==> src/rtl/phy_pkg.sv <==
// Shared constants and state encoding for the PHY transmit scheduler.
package phy_pkg;

    localparam int          DATA_W    = 32;
    localparam logic [31:0] IDLE_WORD = 32'h0000BCBC;
    localparam logic [7:0]  COMMA     = 8'hBC;

    typedef enum logic [1:0] {
        IDLE   = 2'b00,
        TRAIN  = 2'b01,
        ACTIVE = 2'b10
    } link_state_t;

endpackage

==> src/rtl/phy_rr_arbiter.sv <==
// Two-requester burst-limited arbiter: the owner keeps the bus until the
// other side is waiting and the owner has used BURST_MAX consecutive grants.
module phy_rr_arbiter
    import phy_pkg::*;
#(
    parameter int BURST_MAX = 4
) (
    input  logic clk,
    input  logic reset,
    input  logic active,
    input  logic req0_valid,
    input  logic req1_valid,
    output logic req0_ready,
    output logic req1_ready,
    output logic transfer,
    output logic grant_sel
);

    localparam int BW = $clog2(BURST_MAX + 1);

    logic          owner_reg;
    logic [BW-1:0] burst_cnt_reg;
    logic          owner_valid;
    logic          other_valid;
    logic          burst_full;
    logic          grant_other;
    logic          grant_owner;

    assign owner_valid = owner_reg ? req1_valid : req0_valid;
    assign other_valid = owner_reg ? req0_valid : req1_valid;
    assign burst_full  = (burst_cnt_reg == BW'(BURST_MAX));
    assign grant_other = other_valid && (!owner_valid || burst_full);
    assign grant_owner = !grant_other && owner_valid;

    assign grant_sel  = grant_other ? ~owner_reg : owner_reg;
    assign transfer   = active && (grant_other || grant_owner);
    assign req0_ready = transfer && !grant_sel;
    assign req1_ready = transfer && grant_sel;

    always_ff @(posedge clk or negedge reset) begin
        if (!reset) begin
            owner_reg     <= 1'b0;
            burst_cnt_reg <= '0;
        end else if (transfer) begin
            if (grant_other) begin
                owner_reg     <= ~owner_reg;
                burst_cnt_reg <= BW'(1);
            end else if (!burst_full) begin
                burst_cnt_reg <= burst_cnt_reg + BW'(1);
            end
        end
    end

endmodule

==> src/rtl/phy_link_scheduler.sv <==
// Link bring-up FSM and registered PHY transmit stage; holds comma/idle until
// the receive side is aligned, then forwards arbitrated requester words.
module phy_link_scheduler
    import phy_pkg::*;
#(
    parameter int          DATA_W    = phy_pkg::DATA_W,
    parameter logic [31:0] IDLE_WORD = phy_pkg::IDLE_WORD,
    parameter logic [7:0]  COMMA     = phy_pkg::COMMA,
    parameter int          ALIGN_CNT = 4,
    parameter int          LOSS_CNT  = 8,
    parameter int          BURST_MAX = 4
) (
    input  logic              clk,
    input  logic              reset,
    input  logic [DATA_W-1:0] req0_data,
    input  logic              req0_valid,
    output logic              req0_ready,
    input  logic [DATA_W-1:0] req1_data,
    input  logic              req1_valid,
    output logic              req1_ready,
    output logic [DATA_W-1:0] phy_tx_data,
    output logic              phy_tx_valid,
    input  logic [DATA_W-1:0] phy_rx_data,
    input  logic              phy_rx_valid,
    output logic              link_up,
    output logic [1:0]        link_state
);

    localparam int AW = $clog2(ALIGN_CNT + 1);
    localparam int LW = $clog2(LOSS_CNT + 1);

    link_state_t       state_reg;
    logic [AW-1:0]     align_cnt_reg;
    logic [LW-1:0]     loss_cnt_reg;
    logic [DATA_W-1:0] tx_data_reg;
    logic              tx_valid_reg;
    logic              link_up_reg;
    logic              transfer;
    logic              grant_sel;
    logic              comma_cycle;
    logic              loss_cycle;
    logic              unused_rx_bits;

    assign comma_cycle    = !phy_rx_valid && (phy_rx_data[7:0] == COMMA);
    assign loss_cycle     = !phy_rx_valid && (phy_rx_data[7:0] != COMMA);
    assign unused_rx_bits = ^phy_rx_data[DATA_W-1:8];

    phy_rr_arbiter #(
        .BURST_MAX (BURST_MAX)
    ) u_arbiter (
        .clk        (clk),
        .reset      (reset),
        .active     (state_reg == ACTIVE),
        .req0_valid (req0_valid),
        .req1_valid (req1_valid),
        .req0_ready (req0_ready),
        .req1_ready (req1_ready),
        .transfer   (transfer),
        .grant_sel  (grant_sel)
    );

    always_ff @(posedge clk or negedge reset) begin
        if (!reset) begin
            state_reg     <= IDLE;
            align_cnt_reg <= '0;
            loss_cnt_reg  <= '0;
            tx_data_reg   <= IDLE_WORD;
            tx_valid_reg  <= 1'b0;
            link_up_reg   <= 1'b0;
        end else begin
            // The word accepted on a loss edge is still emitted: transfer is
            // evaluated against the state before this edge.
            tx_data_reg  <= transfer ? (grant_sel ? req1_data : req0_data) : IDLE_WORD;
            tx_valid_reg <= transfer;
            case (state_reg)
                IDLE: begin
                    state_reg   <= TRAIN;
                    link_up_reg <= 1'b0;
                end
                TRAIN: begin
                    if (!comma_cycle) begin
                        align_cnt_reg <= '0;
                    end else if (align_cnt_reg == AW'(ALIGN_CNT - 1)) begin
                        state_reg     <= ACTIVE;
                        link_up_reg   <= 1'b1;
                        align_cnt_reg <= '0;
                        loss_cnt_reg  <= '0;
                    end else begin
                        align_cnt_reg <= align_cnt_reg + AW'(1);
                    end
                end
                ACTIVE: begin
                    if (!loss_cycle) begin
                        loss_cnt_reg <= '0;
                    end else if (loss_cnt_reg == LW'(LOSS_CNT - 1)) begin
                        state_reg     <= TRAIN;
                        link_up_reg   <= 1'b0;
                        align_cnt_reg <= '0;
                        loss_cnt_reg  <= '0;
                    end else begin
                        loss_cnt_reg <= loss_cnt_reg + LW'(1);
                    end
                end
                default: begin
                    state_reg   <= IDLE;
                    link_up_reg <= 1'b0;
                end
            endcase
        end
    end

    assign phy_tx_data  = tx_data_reg;
    assign phy_tx_valid = tx_valid_reg;
    assign link_up      = link_up_reg;
    assign link_state   = state_reg;

endmodule

==> config.mk <==
export PLATFORM = ihp-sg13g2
export DESIGN_NAME = phy_link_scheduler
export DESIGN_NICKNAME = d
export VERILOG_FILES = /design/src/rtl/phy_pkg.sv /design/src/rtl/phy_rr_arbiter.sv /design/src/rtl/phy_link_scheduler.sv
export SDC_FILE = /design/constraint.sdc
export NUM_CORES = 1
export LEC_CHECK = 0
export BUFFER_PORTS_ARGS = -buffer_cell sg13g2_buf_4
export CAP_MARGIN = 20
export CELL_PAD_IN_SITES_DETAIL_PLACEMENT = 1
export CELL_PAD_IN_SITES_GLOBAL_PLACEMENT = 2
export CORE_MARGIN = 20
export CORE_UTILIZATION = 26
export CTS_BUF_LIST = sg13g2_buf_16
export DETAILED_ROUTE_END_ITERATION = 16
export GPL_TIMING_DRIVEN = 0
export PLACE_DENSITY_LB_ADDON = 0.08
export SYNTH_ARGS = -nofsm -noshare
export SYNTH_HDL_FRONTEND = slang
export SYNTH_HIERARCHICAL = 1
export SYNTH_SLANG_ARGS = --single-unit
==> constraint.sdc <==
create_clock -name clk -period 1.37 [get_ports clk]
set_clock_uncertainty 0.1 [all_clocks]
set_input_delay 0.137 -clock clk [delete_from_list [all_inputs] [get_ports clk]]
set_output_delay 0.137 -clock clk [all_outputs]
set_load 0.02 [all_outputs]
# Word-level counts from Yosys, hierarchy flattened
# Cells that the tools add are included.
[op_classes]
add_sub_neg = 3
eq_ne = 12
mux = 27
n_bitwise = 1
reduce_logical = 19
[op_table]
columns = ["op", "count"]
rows = [
  ["2-to-1 mux 32 bit", 2],
  ["2-to-1 mux 3 bit", 6],
  ["2-to-1 mux 4 bit", 4],
  ["!= test 2 bit (second input constant)", 5],
  ["equality test 8 bit (second input constant)", 1],
  ["2-to-1 mux 2 bit", 4],
  ["!= test 8 bit (second input constant)", 1],
  ["one-hot mux 4 bit (2 select lines)", 1],
  ["logical AND 1 bit", 7],
  ["2-to-1 mux 1 bit", 7],
  ["adder 3 x 1 -> 3 bit (second input constant)", 2],
  ["one-hot mux 2 bit (3 select lines)", 1],
  ["one-hot mux 3 bit (2 select lines)", 1],
  ["AND reduction 3 bit", 2],
  ["adder 4 x 1 -> 4 bit (second input constant)", 1],
  ["equality test 4 x 3 -> 1 bit (second input constant)", 1],
  ["zero test 1 bit", 4],
  ["AND reduction 4 bit", 1],
  ["equality test 3 x 2 -> 1 bit (second input constant)", 1],
  ["equality test 3 bit (second input constant)", 1],
  ["equality test 2 x 1 -> 1 bit (second input constant)", 1],
  ["equality test 2 bit (second input constant)", 1],
  ["zero test 2 bit", 1],
  ["logical OR 1 bit", 2],
  ["4 further kinds", 4],
]
[word_totals]
register_bits = 47
out_inout_bits = 38
elab_cells = 70

# Logic depth before layout (Yosys ltp)
# Gate-level depths: netlist (run 1).
[logic_depth]
word_depth = 9
mapped_depth = 8

# Hierarchy
# Netlist (run 1), hierarchy kept.
[modules_own_cells]
columns = ["mod", "instances", "cells_each", "area_per_inst_um2"]
rows = [
  ["phy_link_scheduler", 1, 180, 3607.0],
  ["phy_rr_arbiter", 1, 42, 575.1],
]

# Worst setup path after synthesis (run 1)
# OpenSTA, ideal clock, no wires.
[synth_path]
kind = "register to register"
start = "reg u_arbiter.burst_cnt_reg[1]"
end = "reg tx_data_reg[0], in the netlist phy_tx_data[0]"
setup_ns = 0.117
arrival_ns = 1.159
path_slack_ns = -0.006
stages_incl_launch_ff = 9
path_buffers = 2
synth_period_minus_slack_ns = 1.376
cell_sequence = "dfrbpq_1 > nand2b_1 > nor2_1 > xnor2_1 > a22oi_1 > buf_1 > buf_1 > mux2_1 > and2_1"
[synth_rtl]
columns = ["item", "line", "text"]
rows = [
  ["start, declared", "phy_rr_arbiter.sv:22", "logic [BW-1:0] burst_cnt_reg;"],
  ["start signal, assigned", "phy_rr_arbiter.sv:49", "burst_cnt_reg <= burst_cnt_reg + BW'(1);"],
  ["equality test 3 bit", "phy_rr_arbiter.sv:31", "assign burst_full = (burst_cnt_reg == BW'(BURST_MAX));"],
  ["logical OR 1 bit", "phy_rr_arbiter.sv:32", "assign grant_other = other_valid && (!owner_valid || burst_full);"],
  ["logical AND 1 bit", "phy_rr_arbiter.sv:32", ""],
  ["2-to-1 mux 1 bit", "n/a", ""],
  ["named net grant_sel", "phy_link_scheduler.sv:39", "logic grant_sel;"],
  ["2-to-1 mux 32 bit (2 in series)", "phy_link_scheduler.sv:73", "tx_data_reg <= transfer ? (grant_sel ? req1_data : req0_data) : IDLE_WORD;"],
  ["end signal, assigned", "phy_link_scheduler.sv:73", ""],
  ["end, declared", "phy_link_scheduler.sv:35", "logic [DATA_W-1:0] tx_data_reg;"],
]
# The timed path passes the listed nets, and every way through them passes these cells.
# A chain may end at the register's enable or synchronous reset.

# Worst setup path in the final report (run 1)
[layout_path]
start = "reg u_arbiter.burst_cnt_reg[1]"
end = "reg tx_data_reg[7], in the netlist phy_tx_data[7]"
# Same word-level chain as after synthesis.

==> key figures, run 1 <==
Floorplan
  – DIE HEIGHT: 167 um
  – Initial standard-cell utilization of the core: 0.274
  – Width of the die: between 150 and 200 um
  – Number of placed I/O pins: between 100 and 150
  – Total core area: ~15000 um2
  – Tap cell instance count: 0
  – Die area: between 20000 and 30000 um2
  – Placement Rows: 32

STA
  – Max transition margin: 0.898
  – Timing-limited maximum frequency: approximately 760 MHz
  – Total of endpoints with negative setup slack in the final report: 0
  – Setup WS post-layout: around 52 ps
  – Worst-Margin Slew: between 200 and 300 ps
  – Worst Hold Margin: between 60 and 70 ps
  – Number of pins exceeding their max-slew limit in the final report: 0
  – Number of endpoints with negative hold slack in the final report: 0
  – Part of the cycle the worst path needs: 0.962
  – Number of max-fanout violations in the final report: 0
  – Setup repair after global routing missed its margin: yes
  – Min cycle time layout: roughly 1300 ps

Routing
  – Starting DRT DRC Count: between 80 and 90
  – Number of detailed-route iterations in the first pass: 4
  – Final ANT Viol Nets: 0
  – Detailed-route via count: ~2000
  – Count of unresolved DRC violations after routing: 0
  – Wirelength per Cell: 30.2 um
  – Total Routed Length: ~12000 um
  – Routed via count divided by cell count: just over 5

Synth
  – Count of unique library cells instantiated by Yosys: 27
  – Per-instance average area after synthesis: between 15 and 20 um2
  – Cell count after synthesis: between 200 and 250
  – Post-synthesis sequential element count: 46
  – Synth Warn #: 4
  – Area of the mapped netlist: around 4200 um2
  – Sequential share of the synthesized area: 0.539
  – Ys flop type: dfrbpq_1
  – Syn_nets: around 320

Finish
  – Post-Route Utilization: 0.448
  – Filler cells: between 1000 and 1500
  – Commonest non-fill, non-tap cells in the layout: 120 x buf_4, 43 x dfrbpq_1, 33 x mux2_1
  – Final cell count without fillers: roughly 390
  – Leading cell type in the layout, fill and taps excluded: buf_4
  – Final cell area excluding filler cells: about 6800 um2
  – Number of diodes added for antenna fixing: 0
  – Count of nets after finishing: approximately 490
  – Number of flip-flops under the largest register name: 32
  – Share of cells above drive strength 1: 0.408
  – P&R area growth vs syn: 63.6%

CTS
  – TritonCTS Sinks: 46
  – Clk pin slew, worst setup/hold paths: 20 ps
  – TritonCTS buffer count: 9
  – Clock Latency Late Sink: 160 ps
  – CTS root buf: buf_16
  – Clock tree from TritonCTS: built
  – CTS H-tree depth: 3
  – Maximum count of clock buffers along a single path: 2

Worst setup path
  – Launching instance or port of the critical path: u_arbiter/burst_cnt_reg[1]
  – Number of cells traversed by the worst register-to-register path: 9
  – Startpoint type of the worst setup path: flop
  – Kind of capture point of the worst setup path: flop
  – Capturing point of the worst reg2reg path: phy_tx_data[7]
  – Startpoint of the most critical register-to-register path: u_arbiter/burst_cnt_reg[1]
  – Crit Path Class: reg -> reg
  – Largest fanout on the critical path: 4
  – CP Data Arrival Time: about 1300 ps
  – Register-to-Register Setup Slack: 50 ps
  – Req. time, crit path: about 1300 ps

Global routing
  – Number of global-route vias before repair: 2246
  – Wire length of the first global-routing pass: about 17000 um
  – Maximum number of pins on one net before global-route repair: 9
  – Total routing resource utilization after global routing: 0.0565
  – Global route total overflow: 0
  – Number of antenna violations at the first check in global routing: 0

Power
  – Ratio of total power to cell area: roughly 500 nW/um2
  – Worst-case vdd ir drop: 13.1 mV
  – Leakage: 559 nW

Placed design
  – Post-detail-place hpwl: between 9000 and 10000 um
  – Inst Count DP: between 300 and 400
  – Cell area after placement: slightly below 6000 um2
  – Weighted congestion at the end of routability-driven global placement: roughly 0.57
  – Total of buffers placed on input and output ports: about 110
  – Post-Place Worst Slack: -460 ps

Worst hold path
  – HP Start: req0_valid
  – Cell depth of the worst hold path: 2
  – Type of the most critical hold path: in -> reg
  – Endpoint of the worst hold-timing path: u_arbiter/owner_reg

Status
  – Run status: completed

Flow run
  – Total of max-cap violations: 0
-- per-layer routing --
layer	vias up	GRT usage	wire, um
Metal5	-	0	0
Metal4	0	0	35
Metal3	8	0.0799	4440
Metal2	871	0.155	7230
Metal1	1119	-	-
-- synth_stat cells, types with 2 or more instances --
master,count,area share
nand4_1,3,0.0078
mux2_1,33,0.14
buf_1,8,0.014
nor2_1,5,0.0087
and2_1,25,0.054
a21oi_1,7,0.015
dfrbpq_1,46,0.54
or4_1,2,0.0069
nor2b_1,10,0.022
nor4_2,2,0.010
buf_8,2,0.011
nand3_1,3,0.0065
a22oi_1,4,0.010
inv_1,16,0.021
nand2b_1,9,0.020
nor3_1,4,0.0087
nor4_1,2,0.0052
a21o_1,5,0.015
xnor2_1,2,0.0069
o21ai_1,15,0.033
nand2_1,13,0.023
-- worst max-delay path: stages, from the launching register on --
cell,delay (ps)
dfrbpq_2,180
nand2b_2,110
nor2_2,70
xnor2_1,80
a22oi_1,110
buf_4,150
buf_8,90
buf_2,70
mux2_1,160
nor2b_1,70
-- cells by family (layout without fill, tap and decap cells) --
logic type / after synthesis / count (layout) / share of synthesized area
XOR/XNOR: 2 / 2 / 0.00694
buffers and inverters: 28 / 193 / 0.0512
multiplexers: 34 / 34 / 0.148
AO/OA/AOI/OAI: 32 / 32 / 0.0768
AND/OR/NAND/NOR: 80 / 80 / 0.178
flip-flops: 46 / 46 / 0.539
-- repair_timing --
action,CTS,global route
pin swaps,3,7
setup buffers,15,12
hold buffers,0,0
setup endpoints to repair,37,30
gates resized for setup,31,16
-- where the power goes --
part / switching, W / internal [W]
sequential: 0.00000284 / 0.00180
clock: 0.000414 / 0.000958
combinational: 0.0000793 / 0.000189
-- per-stage QoR --
stage | power [W] | setup TNS [ps]
2_1_floorplan | 0.00190 | -119
3_3_place_gp | 0.00204 | -8600
3_5_place_dp | 0.00206 | -13070
4_1_cts | 0.00346 | -10.7
5_1_grt | 0.00353 | -89.7
6_report | 0.00345 | 0
-- cell type report --
cell class	count	area (um2)	share of cell area
Buffer	11	196	0.0286
Clock buffer	9	408	0.0597
Clock inverter	2	10.9	0.00159
Inverter	17	102	0.0148
Multi-Input combinational cell	148	1720	0.252
Sequential cell	46	2260	0.330
Timing Repair Buffer	154	2140	0.313
-- worst max path at each step --
stage,endpoint,depth (start not counted)
finish,phy_tx_data[7],9
global route,phy_tx_data[15],9
CTS,phy_tx_data[18],9
detailed placement,phy_tx_data[3],9
global placement,phy_tx_data[6],8
floorplan,phy_tx_data[0],8
No activity file was read; power rests on OpenSTA's default activity.
==> run 2, diff against run 1 <==
--- a/config.mk
+++ b/config.mk
@@ -10,8 +10,9 @@
 export CELL_PAD_IN_SITES_DETAIL_PLACEMENT = 1
 export CELL_PAD_IN_SITES_GLOBAL_PLACEMENT = 2
 export CORE_MARGIN = 20
-export CORE_UTILIZATION = 26
+export CORE_UTILIZATION = 28
 export CTS_BUF_LIST = sg13g2_buf_16
+export CTS_CLUSTER_SIZE = 5
 export DETAILED_ROUTE_END_ITERATION = 16
 export GPL_TIMING_DRIVEN = 0
 export PLACE_DENSITY_LB_ADDON = 0.08
==> constraint.sdc (replaced) <==
create_clock -name clk -period 1.5 [get_ports clk]
set_clock_uncertainty 0.1 [all_clocks]
set_input_delay 0.15 -clock clk [delete_from_list [all_inputs] [get_ports clk]]
set_output_delay 0.15 -clock clk [all_outputs]
set_load 0.02 [all_outputs]
==> run 2 against run 1 <==
  * First-iteration DRC count decreased by 51%
  * Flip-flop and latch count unchanged
  * Via count decreased by 3.8%
  * Global-route usage about the same
  * Clock-buffer cell count unchanged
  * Worst hold slack improved by 19 ps
  * Power decreased by 9.2%
  * Final area decreased by 5.1%
  * Sequential power decreased by 9%
  * Combinational power decreased by 18%
  * Maximum frequency decreased by 5.7%
  * Register-to-register slack improved by 50 ps
  * Critical endpoint is now phy_tx_data[19]
  * Highest routed layer unchanged
==> key figures, run 2 (synthesis results as in run 1) <==
Power
  – Total Power Consumption: 0.00313 W (-9.2%)
  – Internal power consumption: 0.00268 W (-9.3%)
  – Relative contribution of the clock network to total power: 0.402 (+0.004)
  – Fraction of power spent switching nets: 0.144 (+0.000511)
  – Ratio of total power to cell area: 481 nW/um2 (-4.4%)
  – Share of power burned in registers: 0.527 (+0.003)
  – Leakage: 515 nW (-7.8%)
  – Combinational fraction of design power: 0.070 (-0.008)
  – P_sw: 0.000452 W (-8.9%)
  – Worst-case vdd ir drop: 7.75 mV (-41%)

Finish
  – Number of flip-flops under the largest register name: 32 (unchanged)
  – Share of cells above drive strength 1: 0.409 (+0.000451)
  – Post-Route Utilization: 0.455 (+0.00659)
  – Leading cell type in the layout, fill and taps excluded: buf_4
  – Number of diodes added for antenna fixing: 0 (unchanged)
  – P&R area growth vs syn: 55.4%
  – Final cell count without fillers: 367 (-5.2%)
  – Count of nets after finishing: 468 (-4.1%)
  – Commonest non-fill, non-tap cells in the layout: 117 x buf_4, 43 x dfrbpq_1, 33 x mux2_1

Status
  – Run status: completed

Placed design
  – Weighted congestion at the end of routability-driven global placement: 0.586 (+3.5%)
  – Post-Place Worst Slack: -344 ps (+115 ps)
  – Post-detail-place hpwl: 8800 um (-6.6%)
  – Total of buffers placed on input and output ports: 114 (unchanged)
  – Inst Count DP: 353 (+0.28%)

Worst setup path
  – Crit path largest cell delay: 210 ps (+30 ps)
  – Slowest CP cell: dfrbpq_1
  – Req. time, crit path: 1450 ps (+150 ps)
  – Startpoint type of the worst setup path: flop
  – Number of cells traversed by the worst register-to-register path: 9 (unchanged)
  – Largest fanout on the critical path: 8 (+4)
  – Kind of capture point of the worst setup path: flop
  – Critical path cell sequence: nand2b_2 > nor2_2 > xnor2_1 > a22oi_1 > buf_4 > buf_2 > buf_8 > mux2_1 > and2_1
  – Register-to-Register Setup Slack: 100 ps (+50 ps)
  – Number of cells on the critical path: 9 (unchanged)
  – Cell type group with the largest total delay on the critical path: buffers and inverters
  – Crit Path Class: reg -> reg
  – Buffer and inverter count on the worst path: 3 (unchanged)
  – CP Data Arrival Time: 1340 ps (+90 ps)

Floorplan
  – Placement Rows: 31 (-3.1%)
  – Number of placed I/O pins: 139 (unchanged)
  – Die area: 26300 um2 (-5.5%)
  – Total core area: 14300 um2 (-6.4%)
  – Tap cell instance count: 0 (unchanged)
  – DIE HEIGHT: 162 um (-2.8%)
  – Initial standard-cell utilization of the core: 0.293 (+0.0189)
  – Width of the die: 162 um (-2.8%)

STA
  – Total of endpoints with negative setup slack in the final report: 0 (unchanged)
  – Number of max-fanout violations in the final report: 0 (unchanged)
  – Min cycle time layout: 1400 ps (+79.6 ps)
  – Max transition margin: 0.872 (-0.0258)
  – Number of endpoints with negative hold slack in the final report: 0 (unchanged)
  – Timing-limited maximum frequency: 715 MHz (-5.7%)
  – Worst-Margin Slew: 320 ps (+64.6 ps)
  – Part of the cycle the worst path needs: 0.932 (-0.0303)
  – Number of pins exceeding their max-slew limit in the final report: 0 (unchanged)
  – Setup WS post-layout: 102 ps (+50.4 ps)
  – Setup repair after global routing missed its margin: no

CTS
  – Clock Latency Late Sink: 160 ps (about the same)
  – CTS H-tree depth: 3 (unchanged)
  – Clk pin slew, worst setup/hold paths: 20 ps (about the same)
  – TritonCTS buffer count: 9 (unchanged)
  – TritonCTS Sinks: 46 (unchanged)
  – Clock tree from TritonCTS: built
  – Maximum count of clock buffers along a single path: 2 (unchanged)
  – Number of hold buffers added after CTS: 0 (unchanged)
  – CTS root buf: buf_16

Global routing
  – Total routing resource utilization after global routing: 0.0562 (-0.000261)
  – Global route total overflow: 0 (unchanged)
  – Wire length of the first global-routing pass: 16100 um (-6.0%)
  – Fraction of Metal4 tracks used by global routing: 0 (unchanged)
  – Routing usage on Metal3: 0.0934 (+0.0135)
  – Global route hottest layer: Metal2
  – Maximum number of pins on one net before global-route repair: 9 (unchanged)
  – Number of global-route vias before repair: 2248 (+0.089%)
  – Global-route Metal2 utilization: 0.136 (-0.0185)
  – Number of antenna violations at the first check in global routing: 0 (unchanged)

Worst hold path
  – Type of the most critical hold path: in -> reg
  – Cell depth of the worst hold path: 2 (unchanged)

Routing
  – Final ANT Viol Nets: 0 (unchanged)
  – Starting DRT DRC Count: 43 (-51%)
  – Routed via count divided by cell count: 5.24 (+1.5%)
  – Number of detailed-route iterations in the first pass: 4 (unchanged)
  – Wirelength per Cell: 29.1 um (-3.9%)
  – Count of unresolved DRC violations after routing: 0 (unchanged)
  – Detailed-route via count: 1923 (-3.8%)
  – Total Routed Length: 10700 um (-8.9%)

Flow run
  – Total of max-cap violations: 0 (unchanged)
==> run 2: cell count changes in the layout (fill, tap and decap cells not counted) <==
cell / previous run / this run
buf_1: 27 / 15
buf_8: 9 / 5
buf_16: 12 / 9
buf_4: 120 / 117
buf_2: 6 / 8
inv_2: 2 / 3
inv_4: 1 / 0
==> run 2: routing by layer <==
layer,part of all wire,wire (um)
Metal5,0,0
Metal4,0.00056,6
Metal3,0.47,5040
Metal2,0.53,5620
==> run 2: worst reg2reg max path: stages, from the launching register on <==
cell and delay, ps:
dfrbpq_1 210, nand2b_2 140, nor2_2 70, xnor2_1 90, a22oi_1 100, buf_4 130, buf_2 110, buf_8 100
mux2_1 160, and2_1 70
==> run 2: final cells by class <==
cell class / count / area [um2]
fill: 954 / 7790
sequential: 46 / 2260
timing repair buffer: 134 / 1860
multi-input combinational: 148 / 1720
clock buffer: 9 / 408
buffer: 11 / 134
inverter: 17 / 98.0
clock inverter: 2 / 10.9
==> run 2: worst paths after layout <==
check,start,endpoint
min in group asynchronous,reset,phy_tx_valid
hold reg to reg,align_cnt_reg[2],align_cnt_reg[2]
hold / removal,req0_valid,u_arbiter/owner_reg
max in group asynchronous,reset,phy_tx_data[23]
setup reg to reg,u_arbiter/burst_cnt_reg[1],phy_tx_data[19]
setup / recovery,u_arbiter/burst_cnt_reg[1],phy_tx_data[19]
==> run 2: power by group through the flow <==
stage          Sequential, W  Clock [W]  Combinational (W)
2_1_floorplan        0.00166          0          0.0000687
3_3_place_gp         0.00166          0           0.000203
3_5_place_dp         0.00166          0           0.000212
4_1_cts              0.00165    0.00128           0.000218
5_1_grt              0.00165    0.00132           0.000236
6_report             0.00165    0.00126           0.000219
==> run 2: metrics by stage <==
step	hold WS, ps	cell area (um2)	TNS [ps]
after floorplan	131	4180	0
after global placement	183	5840	-3940
after detailed placement	194	5960	-8520
after CTS	70.1	6440	0
after global routing	78.0	6500	0
final	83.5	6500	0
==> run 2: repair_timing <==
item | 4_1_cts | 5_1_grt
setup endpoints to repair | 33 | 24
setup buffers | 1 | 2
endpoints found under the hold margin | 0 | 0
gates resized for setup | 19 | 9
==> run 3, diff against run 2 <==
--- a/config.mk
+++ b/config.mk
@@ -10,7 +10,7 @@
 export CELL_PAD_IN_SITES_DETAIL_PLACEMENT = 1
 export CELL_PAD_IN_SITES_GLOBAL_PLACEMENT = 2
 export CORE_MARGIN = 20
-export CORE_UTILIZATION = 28
+export CORE_UTILIZATION = 29
 export CTS_BUF_LIST = sg13g2_buf_16
 export CTS_CLUSTER_SIZE = 5
 export DETAILED_ROUTE_END_ITERATION = 16
@@ -18,5 +18,4 @@
 export PLACE_DENSITY_LB_ADDON = 0.08
 export SYNTH_ARGS = -nofsm -noshare
 export SYNTH_HDL_FRONTEND = slang
-export SYNTH_HIERARCHICAL = 1
 export SYNTH_SLANG_ARGS = --single-unit
==> constraint.sdc (replaced) <==
create_clock -name clk -period 1.75 [get_ports clk]
set_clock_uncertainty 0.1 [all_clocks]
set_input_delay 0.175 -clock clk [delete_from_list [all_inputs] [get_ports clk]]
set_output_delay 0.175 -clock clk [all_outputs]
set_load 0.02 [all_outputs]
==> run 3 against run 2 <==
  * Critical path type is now reg -> out
  * Largest power group unchanged
  * Sequential power down 13%
  * Via count increased by 4.7%
  * Worst hold slack worse by 25 ps
  * Highest routed layer unchanged
  * Utilization is 1.3 points higher
  * Wire length increased by 2.0%
  * Largest cell class unchanged
==> key figures, run 3 <==
Worst hold path
  – Type of the most critical hold path: in -> reg
  – Cell depth of the worst hold path: 2 (unchanged)
  – Endpoint of the worst hold-timing path: phy_tx_data[10]
  – HP Start: req0_data[10]

Synth
  – Commonest cells in the netlist: 46 x dfrbpq_1, 46 x inv_1, 41 x o21ai_1, 39 x a21oi_1
  – Complex-gate fraction of the synthesized area: 0.205 (+0.128)
  – Per-instance average area after synthesis: 16.1 um2 (-14%)
  – Synth area leader: dfrbpq_1
  – Post-synthesis sequential element count: 46 (unchanged)
  – Sequential share of the synthesized area: 0.563 (+0.0242)
  – Share of synthesized area spent on multiplexers: 0 (-0.148)
  – Post-synthesis share of cell area spent on and, or, nand and nor gates: 0.131 (-0.0473)
  – Synth Warn #: 1 (-3)
  – Area of the mapped netlist: 4000 um2 (-4.3%)
  – Cell count after synthesis: 248 (+12%)
  – Ys flop type: dfrbpq_1
  – Cell types with the largest area share after synthesis: dfrbpq_1 56%, o21ai_1 9.3%, a21oi_1 8.8%, inv_1 6.3%, nand2b_1 2.0%
  – Syn_nets: 349 (+8.0%)
  – Area share of the largest cell type after synthesis: 0.563 (+0.0242)
  – Dominant combinational cell family by area after synthesis: compound AO/OA/AOI/OAI gates
  – Post-synthesis share of cell area spent on xor and xnor gates: 0.00725 (+0.000311)
  – Count of unique library cells instantiated by Yosys: 28 (+3.7%)

Global routing
  – Total routing resource utilization after global routing: 0.0603 (+0.00410)
  – Global route total overflow: 0 (unchanged)
  – Number of global-route vias before repair: 2215 (-1.5%)
  – Maximum number of pins on one net before global-route repair: 9 (unchanged)
  – Wire length of the first global-routing pass: 16100 um (-0.14%)
  – Number of antenna violations at the first check in global routing: 0 (unchanged)

Worst setup path
  – Buffer and inverter count on the worst path: 4 (+1)
  – Number of cells traversed by the worst register-to-register path: 9 (unchanged)
  – CP dominant cell by count: buf_4
  – Startpoint of the most critical register-to-register path: u_arbiter.burst_cnt_reg[0]
  – Req. time, crit path: 1470 ps (+20 ps)
  – Crit path largest cell delay: 220 ps (about the same)
  – Capturing point of the worst reg2reg path: phy_tx_data[2]
  – Startpoint type of the worst setup path: flop
  – Cell type group with the largest total delay on the critical path: buffers and inverters
  – Crit Path Class: reg -> out
  – CP Data Arrival Time: 1290 ps (-50 ps)
  – Kind of capture point of the worst setup path: output pin
  – Largest fanout on the critical path: 8 (unchanged)
  – Register-to-Register Setup Slack: 240 ps (+140 ps)
  – Critical path cell sequence: nor2_1 > a21oi_1 > nor3_2 > buf_4 > buf_2 > buf_8 > and2_1 > buf_4
  – Slowest CP cell: dfrbpq_1

Floorplan
  – DIE HEIGHT: 157 um (-2.9%)
  – Number of placed I/O pins: 139 (unchanged)
  – Total core area: 13300 um2 (-7.0%)
  – Placement Rows: 30 (-3.2%)
  – Initial standard-cell utilization of the core: 0.301 (+0.00863)
  – Width of the die: 157 um (-2.9%)
  – Die area: 24800 um2 (-5.8%)
  – Tap cell instance count: 0 (unchanged)

STA
  – Max transition margin: 0.884 (+0.0116)
  – Setup repair after global routing missed its margin: no
  – Number of max-fanout violations in the final report: 0 (unchanged)
  – Min cycle time layout: 1570 ps
  – Number of pins exceeding their max-slew limit in the final report: 0 (unchanged)
  – Worst-Margin Slew: 291 ps (-29.1 ps)
  – Total of endpoints with negative setup slack in the final report: 0 (unchanged)
  – Timing-limited maximum frequency: approximately 640 MHz
  – Number of endpoints with negative hold slack in the final report: 0 (unchanged)
  – Sum of negative setup slack: 0 ps (unchanged)
  – Part of the cycle the worst path needs: 0.895

Power
  – Worst-case vdd ir drop: 8.25 mV (+6.5%)
  – Ratio of total power to cell area: 427 nW/um2 (-11%)
  – Leakage: 457 nW (-11%)

Finish
  – Filler cells: 905 (-5.1%)
  – Share of cells above drive strength 1: 0.344 (-0.0643)
  – Number of diodes added for antenna fixing: 0 (unchanged)
  – Number of flip-flops under the largest register name: 32 (unchanged)
  – Leading cell type in the layout, fill and taps excluded: buf_4
  – P&R area growth vs syn: 55.3% (about the same)
  – Commonest non-fill, non-tap cells in the layout: 115 x buf_4, 48 x inv_1, 46 x dfrbpq_1
  – Post-Route Utilization: 0.468 (+0.0132)
  – Count of nets after finishing: 493 (+5.3%)

Flow run
  – Total of max-cap violations: 0 (unchanged)

Routing
  – Wirelength per Cell: 27.7 um (-4.5%)
  – Count of unresolved DRC violations after routing: 0 (unchanged)
  – Number of detailed-route iterations in the first pass: 4 (unchanged)
  – Final ANT Viol Nets: 0 (unchanged)
  – Routed via count divided by cell count: 5.14 (-2.0%)
  – Starting DRT DRC Count: 85 (+98%)
  – Detailed-route via count: 2013 (+4.7%)
  – Total Routed Length: 10900 um (+2.0%)

CTS
  – CTS root buf: buf_16
  – TritonCTS buffer count: 9 (unchanged)
  – TritonCTS Sinks: 46 (unchanged)
  – Setup bufs post-CTS: 0 (-1)
  – CTS H-tree depth: 3 (unchanged)
  – Number of hold buffers added after CTS: 0 (unchanged)
  – Clk pin slew, worst setup/hold paths: 20 ps (about the same)
  – Clock tree from TritonCTS: built
  – Maximum count of clock buffers along a single path: 2 (unchanged)
  – Clock Latency Late Sink: 160 ps (about the same)

Placed design
  – Post-detail-place hpwl: 9240 um (+5.0%)
  – Weighted congestion at the end of routability-driven global placement: 0.547 (-6.6%)
  – Total of buffers placed on input and output ports: 114 (unchanged)

Status
  – Run status: completed
==> run 3: cell types whose count changed after synthesis, moves of 4 or more <==
cell / change
nor2b_1: -4
nand2_1: -4
a22oi_1: -4
and2_1: -24
a21oi_1: +32
mux2_1: -33
o21ai_1: +26
inv_1: +30
==> run 3: cell families (layout without fill, tap and decap cells) <==
logic type,after synthesis,after routing
AO/OA/AOI/OAI,87,87
buffers and inverters,57,201
AND/OR/NAND/NOR,56,56
XOR/XNOR,2,2
flip-flops,46,46
==> run 3: routing by layer <==
metal | up-vias | GRT usage | wire [um]
Metal1 | 1141 | - | -
Metal2 | 861 | 0.158 | 6340
Metal3 | 11 | 0.0908 | 4440
Metal4 | 0 | 0 | 101
Metal5 | - | 0 | 0
==> run 3: worst max-delay path by stage <==
stage	startpoint	endpoint	slack, ps	cells after the start
5_1_grt	u_arbiter.owner_reg	req0_ready	40	8
4_1_cts	u_arbiter.burst_cnt_reg[0]	req0_ready	60	8
2_1_floorplan	link_state[0]	req0_ready	570	4
6_report	u_arbiter.burst_cnt_reg[0]	req0_ready	180	8
3_3_place_gp	link_state[0]	req0_ready	320	5
3_5_place_dp	req1_valid	phy_tx_data[2]	140	10
==> run 3: area by class of cell <==
type / count / area [um2] / area share
multi-input combinational: 145 / 1370 / 0.221
clock inverter: 2 / 10.9 / 0.00175
timing repair buffer: 133 / 1790 / 0.289
inverter: 46 / 250 / 0.0403
sequential: 46 / 2250 / 0.363
clock buffer: 9 / 408 / 0.0657
buffer: 11 / 125 / 0.0201
==> run 3: worst reg2reg max path, stage by stage (launching register included) <==
cell and delay (ps):
dfrbpq_1 220, nor2_1 120, a21oi_1 110, nor3_2 120
buf_4 130, buf_2 150, buf_8 110, buf_1 170
o21ai_1 90, a21oi_1 70
==> run 3: metrics by stage <==
step | instance area (um2) | total power (W) | setup WS [ps] | hold WS (ps) | std cells
after floorplan | 4000 | 0.00147 | 573 | 147 | 248
after global placement | 5660 | 0.00159 | 321 | 164 | 362
after detailed placement | 5800 | 0.00160 | 139 | 166 | 381
after CTS | 6210 | 0.00268 | 63.2 | 43.7 | 392
after global routing | 6220 | 0.00273 | 41.0 | 44.4 | 392
final | 6220 | 0.00266 | 184 | 59.0 | 392
==> run 3: what timing repair did <==
| item | CTS | global route |
|---|---|---|
| hold endpoints to repair | 0 | 0 |
| setup endpoints to repair | 0 | 15 |
| gates resized for setup | 0 | 1 |
==> run 3: power breakdown <==
part / internal (W) / switching, W
logic: 0.000101 / 0.0000615
registers: 0.00142 / 0.00000342
clock network: 0.000750 / 0.000317
